===== src/rtl/div_seq_pkg.sv =====
// div_seq_pkg: shared state encodings and handshake constants for the divide sequencer
package div_seq_pkg;
  typedef enum logic [1:0] {
    DivFree   = 2'b00,
    DivByZero = 2'b01,
    DivOn     = 2'b10,
    DivEnd    = 2'b11
  } div_state_e;
  localparam logic DivResultReady    = 1'b1;
  localparam logic DivResultNotReady = 1'b0;
  localparam logic DivStart          = 1'b1;
  localparam logic DivStop           = 1'b0;
  localparam logic [31:0] ZeroWord   = 32'h0;
endpackage


===== src/rtl/div_seq_if.sv =====
// div_seq_if: execute-stage <-> divider handshake bundle
interface div_seq_if #(parameter int DW = 32) ();
  logic          signed_div_i;
  logic [DW-1:0] opdata1_i;
  logic [DW-1:0] opdata2_i;
  logic          start_i;
  logic          annul_i;
  logic [2*DW-1:0] result_o;
  logic          ready_o;
  logic          stall_req_o;
  modport master (
    output signed_div_i, opdata1_i, opdata2_i, start_i, annul_i,
    input  result_o, ready_o, stall_req_o
  );
  modport slave (
    input  signed_div_i, opdata1_i, opdata2_i, start_i, annul_i,
    output result_o, ready_o, stall_req_o
  );
endinterface


===== src/rtl/div_seq.sv =====
// div_seq: restoring shift-subtract divider, one quotient bit per cycle, result held until start drops
module div_seq
  import div_seq_pkg::*;
#(
  parameter int DW = 32
) (
  input  logic     clk,
  input  logic     rst,
  div_seq_if.slave bus
);
  localparam int CW = $clog2(DW) + 1;
  div_state_e      r_state, w_next;
  logic [CW-1:0]   r_cnt;
  logic [2*DW-1:0] r_work, r_result;
  logic [DW-1:0]   r_dvs;
  logic            r_sa, r_sb;
  logic [DW:0]     w_diff;
  logic            w_go, w_done, w_ready, w_na, w_nb;
  logic [DW-1:0]   w_a, w_b, w_q, w_r;
  assign w_go    = (bus.start_i == DivStart) && !bus.annul_i;
  assign w_done  = r_cnt == CW'(DW);
  assign w_na    = bus.signed_div_i && bus.opdata1_i[DW-1];
  assign w_nb    = bus.signed_div_i && bus.opdata2_i[DW-1];
  assign w_a     = w_na ? -bus.opdata1_i : bus.opdata1_i;
  assign w_b     = w_nb ? -bus.opdata2_i : bus.opdata2_i;
  // high half plus next dividend bit can exceed DW bits; MSB of the DW+1 difference is the borrow
  assign w_diff  = r_work[2*DW-1:DW-1] - {1'b0, r_dvs};
  assign w_q     = (r_sa ^ r_sb) ? -r_work[DW-1:0] : r_work[DW-1:0];
  assign w_r     = r_sa ? -r_work[2*DW-1:DW] : r_work[2*DW-1:DW];
  assign w_ready = (r_state == DivEnd) ? DivResultReady : DivResultNotReady;
  assign bus.ready_o     = w_ready;
  assign bus.result_o    = r_result;
  assign bus.stall_req_o = w_go && !w_ready;
  always_ff @(posedge clk) begin
    if (rst) r_state <= DivFree;
    else r_state <= w_next;
  end
  always_comb begin
    w_next = r_state;
    case (r_state)
      DivFree:   w_next = !w_go ? DivFree : (bus.opdata2_i == DW'(ZeroWord)) ? DivByZero : DivOn;
      DivByZero: w_next = DivEnd;
      DivOn:     w_next = bus.annul_i ? DivFree : w_done ? DivEnd : DivOn;
      DivEnd:    w_next = (bus.start_i == DivStop) ? DivFree : DivEnd;
      default:   w_next = DivFree;
    endcase
  end
  always_ff @(posedge clk) begin
    if (rst) begin
      r_cnt    <= '0;
      r_work   <= '0;
      r_dvs    <= '0;
      r_sa     <= 1'b0;
      r_sb     <= 1'b0;
      r_result <= '0;
    end else begin
      if (r_state == DivFree && w_next == DivOn) begin
        r_cnt  <= '0;
        r_work <= {{DW{1'b0}}, w_a};
        r_dvs  <= w_b;
        r_sa   <= w_na;
        r_sb   <= w_nb;
      end else if (r_state == DivOn && !bus.annul_i && !w_done) begin
        r_cnt  <= r_cnt + CW'(1);
        r_work <= w_diff[DW] ? {r_work[2*DW-2:0], 1'b0} : {w_diff[DW-1:0], r_work[DW-2:0], 1'b1};
      end
      if (r_state == DivByZero || (r_state == DivEnd && w_next == DivFree)) r_result <= '0;
      else if (r_state == DivOn && w_next == DivEnd) r_result <= {w_r, w_q};
    end
  end
endmodule


===== src/flat_wrapper.sv =====
// flat-port wrapper written by rule: the top's interface ports become plain ports
module div_seq_flat import div_seq_pkg::*;
#(
  parameter int DW = 32
)
  (clk, rst, bus_signed_div_i, bus_opdata1_i, bus_opdata2_i, bus_start_i, bus_annul_i, bus_result_o, bus_ready_o, bus_stall_req_o);
  div_seq_if #(.DW(DW)) bus_i ();
  input  logic clk;
  input  logic rst;
  input wire logic [$bits(bus_i.signed_div_i)-1:0] bus_signed_div_i;
  input wire logic [$bits(bus_i.opdata1_i)-1:0] bus_opdata1_i;
  input wire logic [$bits(bus_i.opdata2_i)-1:0] bus_opdata2_i;
  input wire logic [$bits(bus_i.start_i)-1:0] bus_start_i;
  input wire logic [$bits(bus_i.annul_i)-1:0] bus_annul_i;
  output wire logic [$bits(bus_i.result_o)-1:0] bus_result_o;
  output wire logic [$bits(bus_i.ready_o)-1:0] bus_ready_o;
  output wire logic [$bits(bus_i.stall_req_o)-1:0] bus_stall_req_o;
  assign bus_i.signed_div_i = bus_signed_div_i;
  assign bus_i.opdata1_i = bus_opdata1_i;
  assign bus_i.opdata2_i = bus_opdata2_i;
  assign bus_i.start_i = bus_start_i;
  assign bus_i.annul_i = bus_annul_i;
  assign bus_result_o = bus_i.result_o;
  assign bus_ready_o = bus_i.ready_o;
  assign bus_stall_req_o = bus_i.stall_req_o;
  div_seq #(.DW(DW)) u_core (.clk(clk), .rst(rst), .bus(bus_i));
endmodule

===== config.mk =====
export PLATFORM = ihp-sg13g2
export DESIGN_NAME = div_seq_flat
export DESIGN_NICKNAME = d
export VERILOG_FILES = /design/src/rtl/div_seq_pkg.sv /design/src/rtl/div_seq_if.sv /design/src/rtl/div_seq.sv /design/src/flat_wrapper.sv
export SDC_FILE = /design/constraint.sdc
export NUM_CORES = 1
export LEC_CHECK = 0
export BUFFER_PORTS_ARGS = -buffer_cell sg13g2_buf_4
export CORE_UTILIZATION = 39
export DETAILED_ROUTE_END_ITERATION = 10
export PLACE_DENSITY = 0.67
export SYNTH_ARGS = -nofsm -noshare
export SYNTH_HDL_FRONTEND = slang
export SYNTH_SLANG_ARGS = --single-unit

===== constraint.sdc =====
create_clock -name clk -period 2.4 [get_ports clk]
set_input_delay 0.48 -clock clk [delete_from_list [all_inputs] [get_ports clk]]
set_output_delay 0.48 -clock clk [all_outputs]
set_load 0.01 [all_outputs]

Yosys cells after proc, flatten, opt, wreduce, memory -nomap -nowiden
Index checks and enable logic that the tools add are counted.
- eq/ne operators: 6
- reduce and logical (&&, ||, !) cells: 19
- multiplexer cells: 14
- bitwise operators: 1
- $add $sub $neg: 6
- operators by type and width (cell ; number):
    32-bit 2-to-1 mux ; 6
    32-bit negator ; 4
    64-bit 2-to-1 mux ; 1
    33-bit by 32-bit subtractor with 33-bit output ; 1
    32-bit zero test ; 1
    1-bit logical AND ; 9
    2-bit == test, second input constant ; 4
    2-bit 2-to-1 mux ; 4
    2-bit one-hot mux with 4 select lines ; 1
    6-bit by 1-bit adder with 6-bit output, second input constant ; 1
    6-bit == test, second input constant ; 1
    2-bit zero test ; 2
    2-bit OR reduction ; 2
    1-bit zero test ; 3
    2-bit by 1-bit == test with 1-bit output, second input constant ; 1
    1-bit 2-to-1 mux ; 2
    2-bit nonzero test ; 1
    1-bit logical OR ; 1
    1-bit XOR ; 1
- output and inout bits: 66
- register bits: 170
- logic and storage cells: 54
- input port bits: 69

Longest topological paths before layout
Gate-level depths: netlist of run 1.
- depth in word-level cells: 8
- mapped depth: 16
- gate-level depth less buffers: 11

Worst setup path before layout of run 1
OpenSTA, ideal clock, no wires.
- kind: input to register
- from: input bus_opdata2_i[0]
- to: register u_core.r_work[41]
- data required time: 2.272 ns
- setup time: 0.128 ns
- cell stages on the path: 15
- path buffers: 4
- setup slack: -0.034 ns
- arrival time: 2.305 ns
- cell sequence: nor4_2 and4_1 buf_2 nand4_1 nor4_2 nand4_1 buf_4 nor4_2 nand2b_1 buf_8 nand2_2 nor2_2 buf_8 nand2_2 o21ai_1
- cells in the longest elaborated chain, start to end: 7
- RTL lines (item ; line ; text):
    start, declared ; flat_wrapper.sv:12 ; input wire logic [$bits(bus_i.opdata2_i)-1:0] bus_opdata2_i;
    32-bit zero test ; div_seq.sv:41 ; DivFree: w_next = !w_go ? DivFree : (bus.opdata2_i == DW'(ZeroWord)) ? DivByZero : DivOn;
    2-bit 2-to-1 mux (2 in a row) ; div_seq.sv:41 ;
    2-bit one-hot mux with 4 select lines ; div_seq.sv:40 ; case (r_state)
    2-bit == test ; div_seq.sv:57 ; if (r_state == DivFree && w_next == DivOn) begin
    1-bit logical AND ; div_seq.sv:57 ;
    2-bit OR reduction (no line) ; n/a ;
    end signal, assigned ; div_seq.sv:59 ; r_work <= {{DW{1'b0}}, w_a};
    end signal, assigned ; div_seq.sv:65 ; r_work <= w_diff[DW] ? {r_work[2*DW-2:0], 1'b0} : {w_diff[DW-1:0], r_work[DW-2:0], 1'b1};
    end, declared ; div_seq.sv:14 ; logic [2*DW-1:0] r_work, r_result;
No other way between the ends.
A chain may end at the register's enable or synchronous reset.

Worst setup path in the final report of run 1
- from: register u_core.r_dvs[7]
- to: register u_core.r_work[45]
- cells in the longest elaborated chain, start to end: 2
- RTL lines (item ; line ; text):
    start, declared ; div_seq.sv:15 ; logic [DW-1:0] r_dvs;
    start signal, assigned ; div_seq.sv:60 ; r_dvs <= w_b;
    33-bit by 32-bit subtractor with 33-bit output ; div_seq.sv:27 ; assign w_diff = r_work[2*DW-1:DW-1] - {1'b0, r_dvs};
    64-bit 2-to-1 mux ; div_seq.sv:65 ;
No other way between the ends.

==> results of run 1 <==
repair_timing:
action / in CTS / in global routing
setup endpoints to repair: 7 / 36
pin swaps: 1 / 18
gates resized for setup: 1 / 19
setup buffers: 1 / 13
metal layers:
metal   track usage  wire length [microns]
Metal5            0                      4
Metal4     0.000288                   1070
Metal3        0.157                  24300
Metal2        0.199                  24700
worst max-delay path, stage by stage (launching register included):
cell and delay [ns]:
dfrbpq_1 0.25, nand2b_1 0.12, nand3_1 0.13, nor4_2 0.12, a221oi_1 0.11, buf_2 0.11
a221oi_1 0.23, buf_2 0.16, nand4_1 0.12, and4_1 0.14, nor3_1 0.13, buf_2 0.15
buf_1 0.09, nor2_2 0.06, buf_1 0.07, o21ai_1 0.11, nand3_1 0.10
cells by family (layout without fill, tap and decap cells):
| group | after synthesis | count (layout) | share of synthesized area |
|---|---|---|---|
| flip-flops | 170 | 170 | 0.379 |
| buffers and inverters | 203 | 484 | 0.0692 |
| XOR/XNOR | 192 | 192 | 0.127 |
| other | 1 | 170 | 0.000330 |
| multiplexers | 23 | 23 | 0.0190 |
| AND/OR/NAND/NOR | 722 | 722 | 0.279 |
| AO/OA/AOI/OAI | 294 | 294 | 0.127 |
cell type report:
cell class	count	area [sq um]	area share
inverters	61	336	0.0122
tie cells	170	1230	0.0449
clock buffers	49	1500	0.0547
repair buffers	364	3840	0.140
multi-input cells	1231	12200	0.443
flip-flops and latches	170	8340	0.303
clock inverters	10	54.4	0.00198
Yosys cell counts:
cell | count | area share
mux2_1 | 23 | 0.019
buf_8 | 3 | 0.0032
nor3_1 | 123 | 0.051
nand2b_1 | 43 | 0.018
nor2b_1 | 39 | 0.016
nor3_2 | 1 | 0.00074
nand2_2 | 21 | 0.010
a21oi_1 | 115 | 0.047
inv_2 | 1 | 0.00033
inv_1 | 60 | 0.015
tiehi | 1 | 0.00033
xnor2_1 | 135 | 0.089
nand2_1 | 111 | 0.037
or3_1 | 4 | 0.0023
and2_1 | 13 | 0.0054
nor2_1 | 277 | 0.091
buf_4 | 7 | 0.0046
and4_1 | 4 | 0.0026
a21o_1 | 10 | 0.0058
or4_1 | 10 | 0.0066
xor2_1 | 57 | 0.038
buf_1 | 100 | 0.033
buf_2 | 32 | 0.013
nor2_2 | 2 | 0.00099
nand3b_1 | 8 | 0.0046
a22oi_1 | 4 | 0.0020
or2_1 | 10 | 0.0041
nand4_1 | 12 | 0.0059
nor4_1 | 17 | 0.0084
nand3_1 | 20 | 0.0082
nor4_2 | 4 | 0.0040
o21ai_1 | 148 | 0.061
dfrbpq_1 | 170 | 0.38
a221oi_1 | 17 | 0.011
and3_1 | 3 | 0.0017
through the flow:
stage,hold slack [ns],utilization
global placement,0.293,0.463
CTS,0.275,0.492
floorplan,0.287,-
detailed placement,0.295,0.463
finish,0.292,0.495
global route,0.279,0.495
power groups by stage:
stage	logic, mW	registers (mW)	clock network [mW]
after floorplan	0.721	4.00	0
after global placement	0.993	4.04	0
after detailed placement	1.01	4.04	0
after CTS	1.02	4.01	2.98
after global routing	1.16	4.02	3.11
final	1.05	4.01	2.96
state kept, by name, indices dropped and copies added (netlist names):
register	cells
u_core.bus.result_o	64
u_core.r_cnt	6
u_core.r_dvs	32
u_core.r_sa	1
u_core.r_sb	1
u_core.r_state	2
u_core.r_work	64
final timing paths:
kind,startpoint,endpoint,slack [ns],cells after the start
max reg2reg,u_core.r_dvs[7],u_core.r_work[45],0.07,16
min reg2reg,u_core.bus.result_o[63],u_core.bus.result_o[63],0.30,2
min,bus_opdata1_i[31],u_core.r_work[31],0.29,3
max,u_core.r_dvs[7],u_core.r_work[45],0.07,16
==> impl_metrics.yaml, run 1 <==
placement:
  hpwlAfterDp_mm: 41.1
  port_buffers: 134
  finalWeightedCongestion: 0.504
  dp.cells: 1982
  place_ws_ns: -0.0146
  placedInstanceArea_sq_mm: 0.0258
timing:
  period_share: 0.970
  final_hold_viol_count: 0
  final_max_slew_viol_count: 0
  skew_ns: 0.0102
  drv_fanout: 1
  relSlewSlack: 0.803
  finalSetupViolations: 0
  fin_crit_ns: 2.33
  fmax_mhz: 430
  tightest_slew_ns: 0.493
  finalSetupTns_ns: 0
  rsz0062_at_grt: "yes"
  finalWorstSetupSlack_ns: 0.0725
grt:
  grt_max_degree: 17
  gr-total-overflow: 0
  grt_pass1_vias: 11700
  grt_pass1_wl_mm: 77.0
  antenna_found_initial: 0
  grt.total_usage: 0.0881
final_layout:
  mostFrequentLayoutCell: "nor2_1"
  syn_to_final_growth_pct: 25.0
  final_nets: 2116
  fin_area_sq_mm: 0.0275
  stdcell_count: 2055
  diodes: 0
  final_cell_mix: "nor2_1, buf_1, tiehi"
  n_fill_cell: 3349
  layout-drive-gt1-share: 0.126
power_and_ir_drop:
  p_total_mw: 8.02
  p_comb_frac: 0.131
  pwr-share-clk: 0.369
  sw_frac_of_total: 0.202
  intPower_mw: 6.40
  power_leakage_nw: 1890
  ir_worst_vdd_v: 0.0233
  power.share.sequential: 0.500
  powerDensity_mw_per_mm2: 292
  switching_power_mw: 1.62
drt:
  via_per_inst: 5.56
  wl_per_cell_microns: 24.3
  drt_first_pass_iters: 5
  drt_iter0_markers: 552
  wl_mm: 50.0
  drc_errors: 0
  num_vias: 11400
  antenna_left: 0
floorplan:
  fp.dieArea_sq_mm: 0.0742
  core_area_sq_mm: 0.0556
  rows: 62
  io_pins: 135
  tapCellCount: 0
  initial_core_util: 0.396
  die_w_microns: 272
  die_h_microns: 272
clocking:
  cts_tree: "built"
  cts_buffers: 49
  clockBufferDepth: 3
  root_buffer: "buf_8"
  ctsHtreeMaxLevel: 5
  cts.sinks: 170
  clk_latency_ns: 0.38
  ctsHoldBuffers: 0
  clkTransAtPathRegs_ns: 0.03
setup_path:
  required_ns: 2.64
  cp-end-kind: "flop"
  arrival_ns: 2.57
  startpoint_type: "flop"
  critical_path_class: "flop to flop"
  critPathMaxFanout: 4
logic_synthesis:
  ys_warn_count: 1
  synth_cell_types: 35
  ys_ff_latch: 170
  synth_area_per_cell_sq_um: 13.7
  netlist_instances: 1605
  yosysSeqAreaShare: 0.379
  synth.cell_area_sq_mm: 0.0220
status:
  status: "complete, but fails checks"
  failed_checks: "max-fanout violations"
job:
  max_cap_viol_count: 0
hold_path:
  hold_class: "input pin to flop"
Note: power is estimated with default switching activity, not from simulation.
==> run 2, diff against run 1 <==
Settings changed: CAP_MARGIN set to 5, SETUP_SLACK_MARGIN set to 0.5.
==> impl_metrics.yaml, run 2 (synthesis results as in run 1) <==
grt:
  gr-total-overflow: 0
  antenna_found_initial: 0
  grt_pass1_vias: 12300
  grt_max_degree: 17
  use_metal3: 0.159
  grt.total_usage: 0.0935
  metal2_usage: 0.216
  metal4_usage: 0.00444
  grt_pass1_wl_mm: 81.6
  busiest_layer: "Metal2"
timing:
  skew_ns: 0.00798
  final_max_slew_viol_count: 0
  finalSetupViolations: 0
  relSlewSlack: 0.834
  rsz0062_at_grt: "yes"
  fmax_mhz: 425
  fin_crit_ns: 2.36
  final_hold_viol_count: 0
  tightest_slew_ns: 0.415
  drv_fanout: 1
  period_share: 0.981
final_layout:
  final_cell_mix: "buf_1, nor2_1, tiehi"
  diodes: 0
  fin_util: 0.550
  mostFrequentLayoutCell: "buf_1"
  syn_to_final_growth_pct: 39.0
  final_nets: 2197
  layout-drive-gt1-share: 0.261
  stdcell_count: 2136
floorplan:
  io_pins: 135
  rows: 62
  core_area_sq_mm: 0.0556
  die_h_microns: 272
  die_w_microns: 272
  initial_core_util: 0.396
  tapCellCount: 0
  fp.dieArea_sq_mm: 0.0742
clocking:
  ctsHtreeMaxLevel: 5
  clkTransAtPathRegs_ns: 0.03
  cts.sinks: 170
  clockBufferDepth: 3
  cts_buffers: 49
  root_buffer: "buf_8"
  ctsHoldBuffers: 0
  clk_latency_ns: 0.38
  cts_tree: "built"
drt:
  wl_metal2_mm: 27.9
  wl_per_cell_microns: 25.8
  antenna_left: 0
  wl_metal4_mm: 2.34
  metal3_length_mm: 24.9
  drt_first_pass_iters: 5
  via_per_inst: 5.69
  wl_mm: 55.2
  drt_iter0_markers: 550
  drc_errors: 0
  num_vias: 12200
setup_path:
  cp_common_cell: "buf_1"
  cpPeakStageDelay_ns: 0.22
  cpMaxStageDelayCell: "a221oi_1"
  arrival_ns: 2.61
  startpoint_type: "flop"
  critical_path_class: "flop to flop"
  crit_chain: "buf_1, nor2b_1, o21ai_1, a22oi_1, a221oi_1, buf_2, a221oi_1, a221oi_1, buf_2, o21ai_1, buf_1, buf_1, buf_1, buf_2, buf_1, nand3_1, xnor2_1, nand2_1, a21oi_1"
  cp-end-kind: "flop"
  required_ns: 2.66
  critPathMaxFanout: 3
status:
  failed_checks: "max-fanout violations"
  status: "complete, but fails checks"
power_and_ir_drop:
  p_total_mw: 8.38
  ir_worst_vdd_v: 0.0105
  power_leakage_nw: 1780
  powerDensity_mw_per_mm2: 274
placement:
  finalWeightedCongestion: 0.520
  dp.cells: 1962
  port_buffers: 134
  hpwlAfterDp_mm: 41.6
hold_path:
  hold_class: "input pin to flop"
job:
  max_cap_viol_count: 0
==> run 2: per-layer routing <==
| layer | part of all wire | vias to the layer above |
|---|---|---|
| Metal5 | 0.00016 | - |
| Metal2 | 0.51 | 5459 |
| Metal4 | 0.042 | 4 |
| Metal1 | - | 6333 |
| Metal3 | 0.45 | 358 |
==> run 2: critical path, delay by kind of cell (launching register included) <==
family          cells  cell delay (ns)
xor+xnor            1             0.10
flops               1             0.19
simple gates        3             0.33
buf+inv             8             0.72
compound gates      7             0.90
==> run 2: final cells by class <==
| class | instances | area [sq um] |
|---|---|---|
| fillers | 3094 | 25000 |
| tie cells | 170 | 1230 |
| inverters | 61 | 336 |
| clock buffers | 49 | 1500 |
| repair buffers | 445 | 5850 |
| clock inverters | 10 | 54.4 |
| flip-flops and latches | 170 | 8370 |
| multi-input cells | 1231 | 13200 |
==> run 2: final timing paths <==
kind / slack, ns / from / endpoint / cells past startpoint
max: 0.04 / u_core.r_dvs[8] / u_core.r_work[63] / 19
min: 0.30 / bus_opdata1_i[31] / u_core.r_work[31] / 3
max reg2reg: 0.04 / u_core.r_dvs[8] / u_core.r_work[63] / 19
min reg2reg: 0.30 / u_core.bus.result_o[25] / u_core.bus.result_o[25] / 2
==> run 2: repair_timing <==
action                                 4_1_cts  5_1_grt
resized for setup                           86      293
setup buffers                               81       34
setup endpoints to repair                  120      136
endpoints found under the hold margin        0        0
pin swaps                                   90      158
==> run 2: where the power goes <==
group / total (mW) / internal [mW] / switching, mW
clock: 2.99 / 1.99 / 0.999
combinational: 1.37 / 0.663 / 0.706
sequential: 4.02 / 3.95 / 0.0735
==> run 2: stage by stage <==
step | cell area (sq um) | setup TNS (ns) | setup slack (ns) | hold WS, ns
after floorplan | 23300 | -0.273 | -0.0206 | 0.287
after global placement | 25700 | 0 | 0.0261 | 0.289
after detailed placement | 25700 | -0.869 | -0.0697 | 0.297
after CTS | 28300 | 0 | 0.143 | 0.275
after global routing | 30600 | -0.448 | -0.0762 | 0.264
final | 30600 | 0 | 0.0445 | 0.301
==> run 3, diff against run 2 <==
Settings changed: PLACE_DENSITY 0.67 to 0.65.
Clock period 2.4 ns to 2.2 ns, I/O delays scaled along.
==> impl_metrics.yaml, run 3 (synthesis results as in run 1) <==
clocking:
  cts_buffers: 49
  cts_tree: "built"
  clkTransAtPathRegs_ns: 0.03
  clk_latency_ns: 0.38
  clockBufferDepth: 3
  ctsHoldBuffers: 0
  ctsHtreeMaxLevel: 5
  root_buffer: "buf_8"
  cts.sinks: 170
grt:
  grt_pass1_vias: 12400
  grt.total_usage: 0.0941
  grt_max_degree: 17
  grt_pass1_wl_mm: 82.0
  gr-total-overflow: 0
  antenna_found_initial: 0
timing:
  fin_crit_ns: 2.29
  relSlewSlack: 0.853
  skew_ns: 0.0104
  rsz0062_at_grt: "yes"
  tightest_slew_ns: 0.367
  final_max_slew_viol_count: 0
  finalSetupViolations: 26
  period_share: 1.04
  finalWorstSetupSlack_ns: -0.0885
  drv_fanout: 1
  hold_ws_ns: 0.277
  fmax_mhz: 437
  final_hold_viol_count: 0
drt:
  drt_iter0_markers: 600
  num_vias: 12100
  via_per_inst: 5.50
  antenna_left: 0
  wl_mm: 53.9
  drc_errors: 0
  drt_first_pass_iters: 5
  wl_per_cell_microns: 24.5
final_layout:
  mostFrequentLayoutCell: "buf_1"
  multiInputGateArea_sq_mm: 0.0131
  diodes: 0
  syn_to_final_growth_pct: 39.1
  final_nets: 2263
  stdcell_count: 2202
  n_fill_cell: 3083
  layout-drive-gt1-share: 0.227
  final_cell_mix: "buf_1, nor2_1, tiehi"
  regArea_sq_mm: 0.00834
power_and_ir_drop:
  power.share.sequential: 0.485
  powerDensity_mw_per_mm2: 295
  ir_worst_vdd_v: 0.00595
  p_total_mw: 9.03
  p_comb_frac: 0.158
  power_leakage_nw: 1780
  intPower_mw: 7.16
  sw_frac_of_total: 0.206
  switching_power_mw: 1.86
  pwr-share-clk: 0.357
status:
  failed_checks: "max-fanout violations, negative setup slack"
  status: "complete, but fails checks"
placement:
  finalWeightedCongestion: 0.516
  dp.cells: 2046
  port_buffers: 134
  hpwlAfterDp_mm: 41.7
floorplan:
  initial_core_util: 0.396
  fp.dieArea_sq_mm: 0.0742
  die_w_microns: 272
  io_pins: 135
  core_area_sq_mm: 0.0556
  tapCellCount: 0
  rows: 62
  die_h_microns: 272
setup_path:
  critPathMaxFanout: 2
  required_ns: 2.45
  cp-end-kind: "flop"
  worstRegToRegCells: 20
  critical_path_class: "input pin to flop"
  startpoint_type: "input pin"
  arrival_ns: 2.54
hold_path:
  hold_class: "input pin to flop"
  hold_depth: 3
job:
  max_cap_viol_count: 0
run 3: cell types whose count changed in the layout (fill, tap and decap cells not counted), moves of 3 or more:
cell and delta:
buf_1 +73, nor2_1 +15, nor2_2 -15, dfrbpq_1 +14, dfrbpq_2 -14, a21oi_1 +12, a21oi_2 -12, buf_16 -6
buf_8 -4, nand2_1 +4, nand2_2 -4, buf_4 +3
run 3: critical path, stage by stage:
cell and delay [ns]:
buf_16 0.06, nor4_2 0.15, and4_1 0.17, nand4_1 0.14, buf_1 0.11, buf_2 0.08
buf_2 0.08, buf_2 0.07, buf_1 0.06, buf_2 0.07, buf_2 0.07, buf_1 0.07
buf_1 0.07, buf_2 0.07, buf_1 0.06, buf_1 0.06, buf_1 0.06, buf_1 0.06
buf_2 0.08, or2_1 0.11, o21ai_1 0.12, xnor2_1 0.14, nor2_2 0.07, nor3_2 0.06
run 3: metrics by stage:
| stage | instance area, sq um | util | setup TNS (ns) | setup slack (ns) |
|---|---|---|---|---|
| final | 30600 | 0.551 | -0.575 | -0.0885 |
| after global routing | 30600 | 0.551 | -6.97 | -0.201 |
| after CTS | 29600 | 0.533 | -0.0576 | -0.0339 |
| after detailed placement | 26400 | 0.475 | -6.98 | -0.335 |
| after global placement | 26400 | 0.475 | -1.79 | -0.0781 |
| after floorplan | 23300 | - | -4.59 | -0.181 |
run 3: metal layers:
metal,routed length (microns),GRT usage,up-vias,part of all wire
Metal4,1510,0.00156,2,0.028
Metal2,27700,0.219,5372,0.51
Metal3,24700,0.161,261,0.46
Metal1,-,-,6467,-
Metal5,4,0,-,0.000074
run 3: timing repair:
action	in CTS	in global routing
pin swaps	118	97
resized for setup	174	120
setup buffers	78	19
endpoints found under the setup margin	153	144
run 3: layout make-up:
type                       instances  share of cell area
inverter                          61              0.0109
sequential                       170               0.273
clock inverter                    10             0.00178
multi-input combinational       1231               0.427
clock buffer                      49              0.0491
tie                              170              0.0403
timing repair buffer             511               0.198
run 3: power groups by stage:
stage               clock network [mW]  registers, mW  logic (mW)
floorplan                            0           4.37       0.800
global placement                     0           4.41        1.14
detailed placement                   0           4.41        1.16
CTS                               3.25           4.37        1.30
global route                      3.40           4.38        1.56
finish                            3.22           4.38        1.43
run 3: final timing paths:
path	to	startpoint	slack, ns
worst min register to register	u_core.bus.result_o[63]	u_core.bus.result_o[63]	0.30
worst max-delay path	u_core.r_dvs[12]	bus_opdata2_i[3]	-0.09
worst min-delay path	u_core.r_work[31]	bus_opdata1_i[31]	0.28
worst max register to register	u_core.r_work[62]	u_core.r_work[35]	-0.05
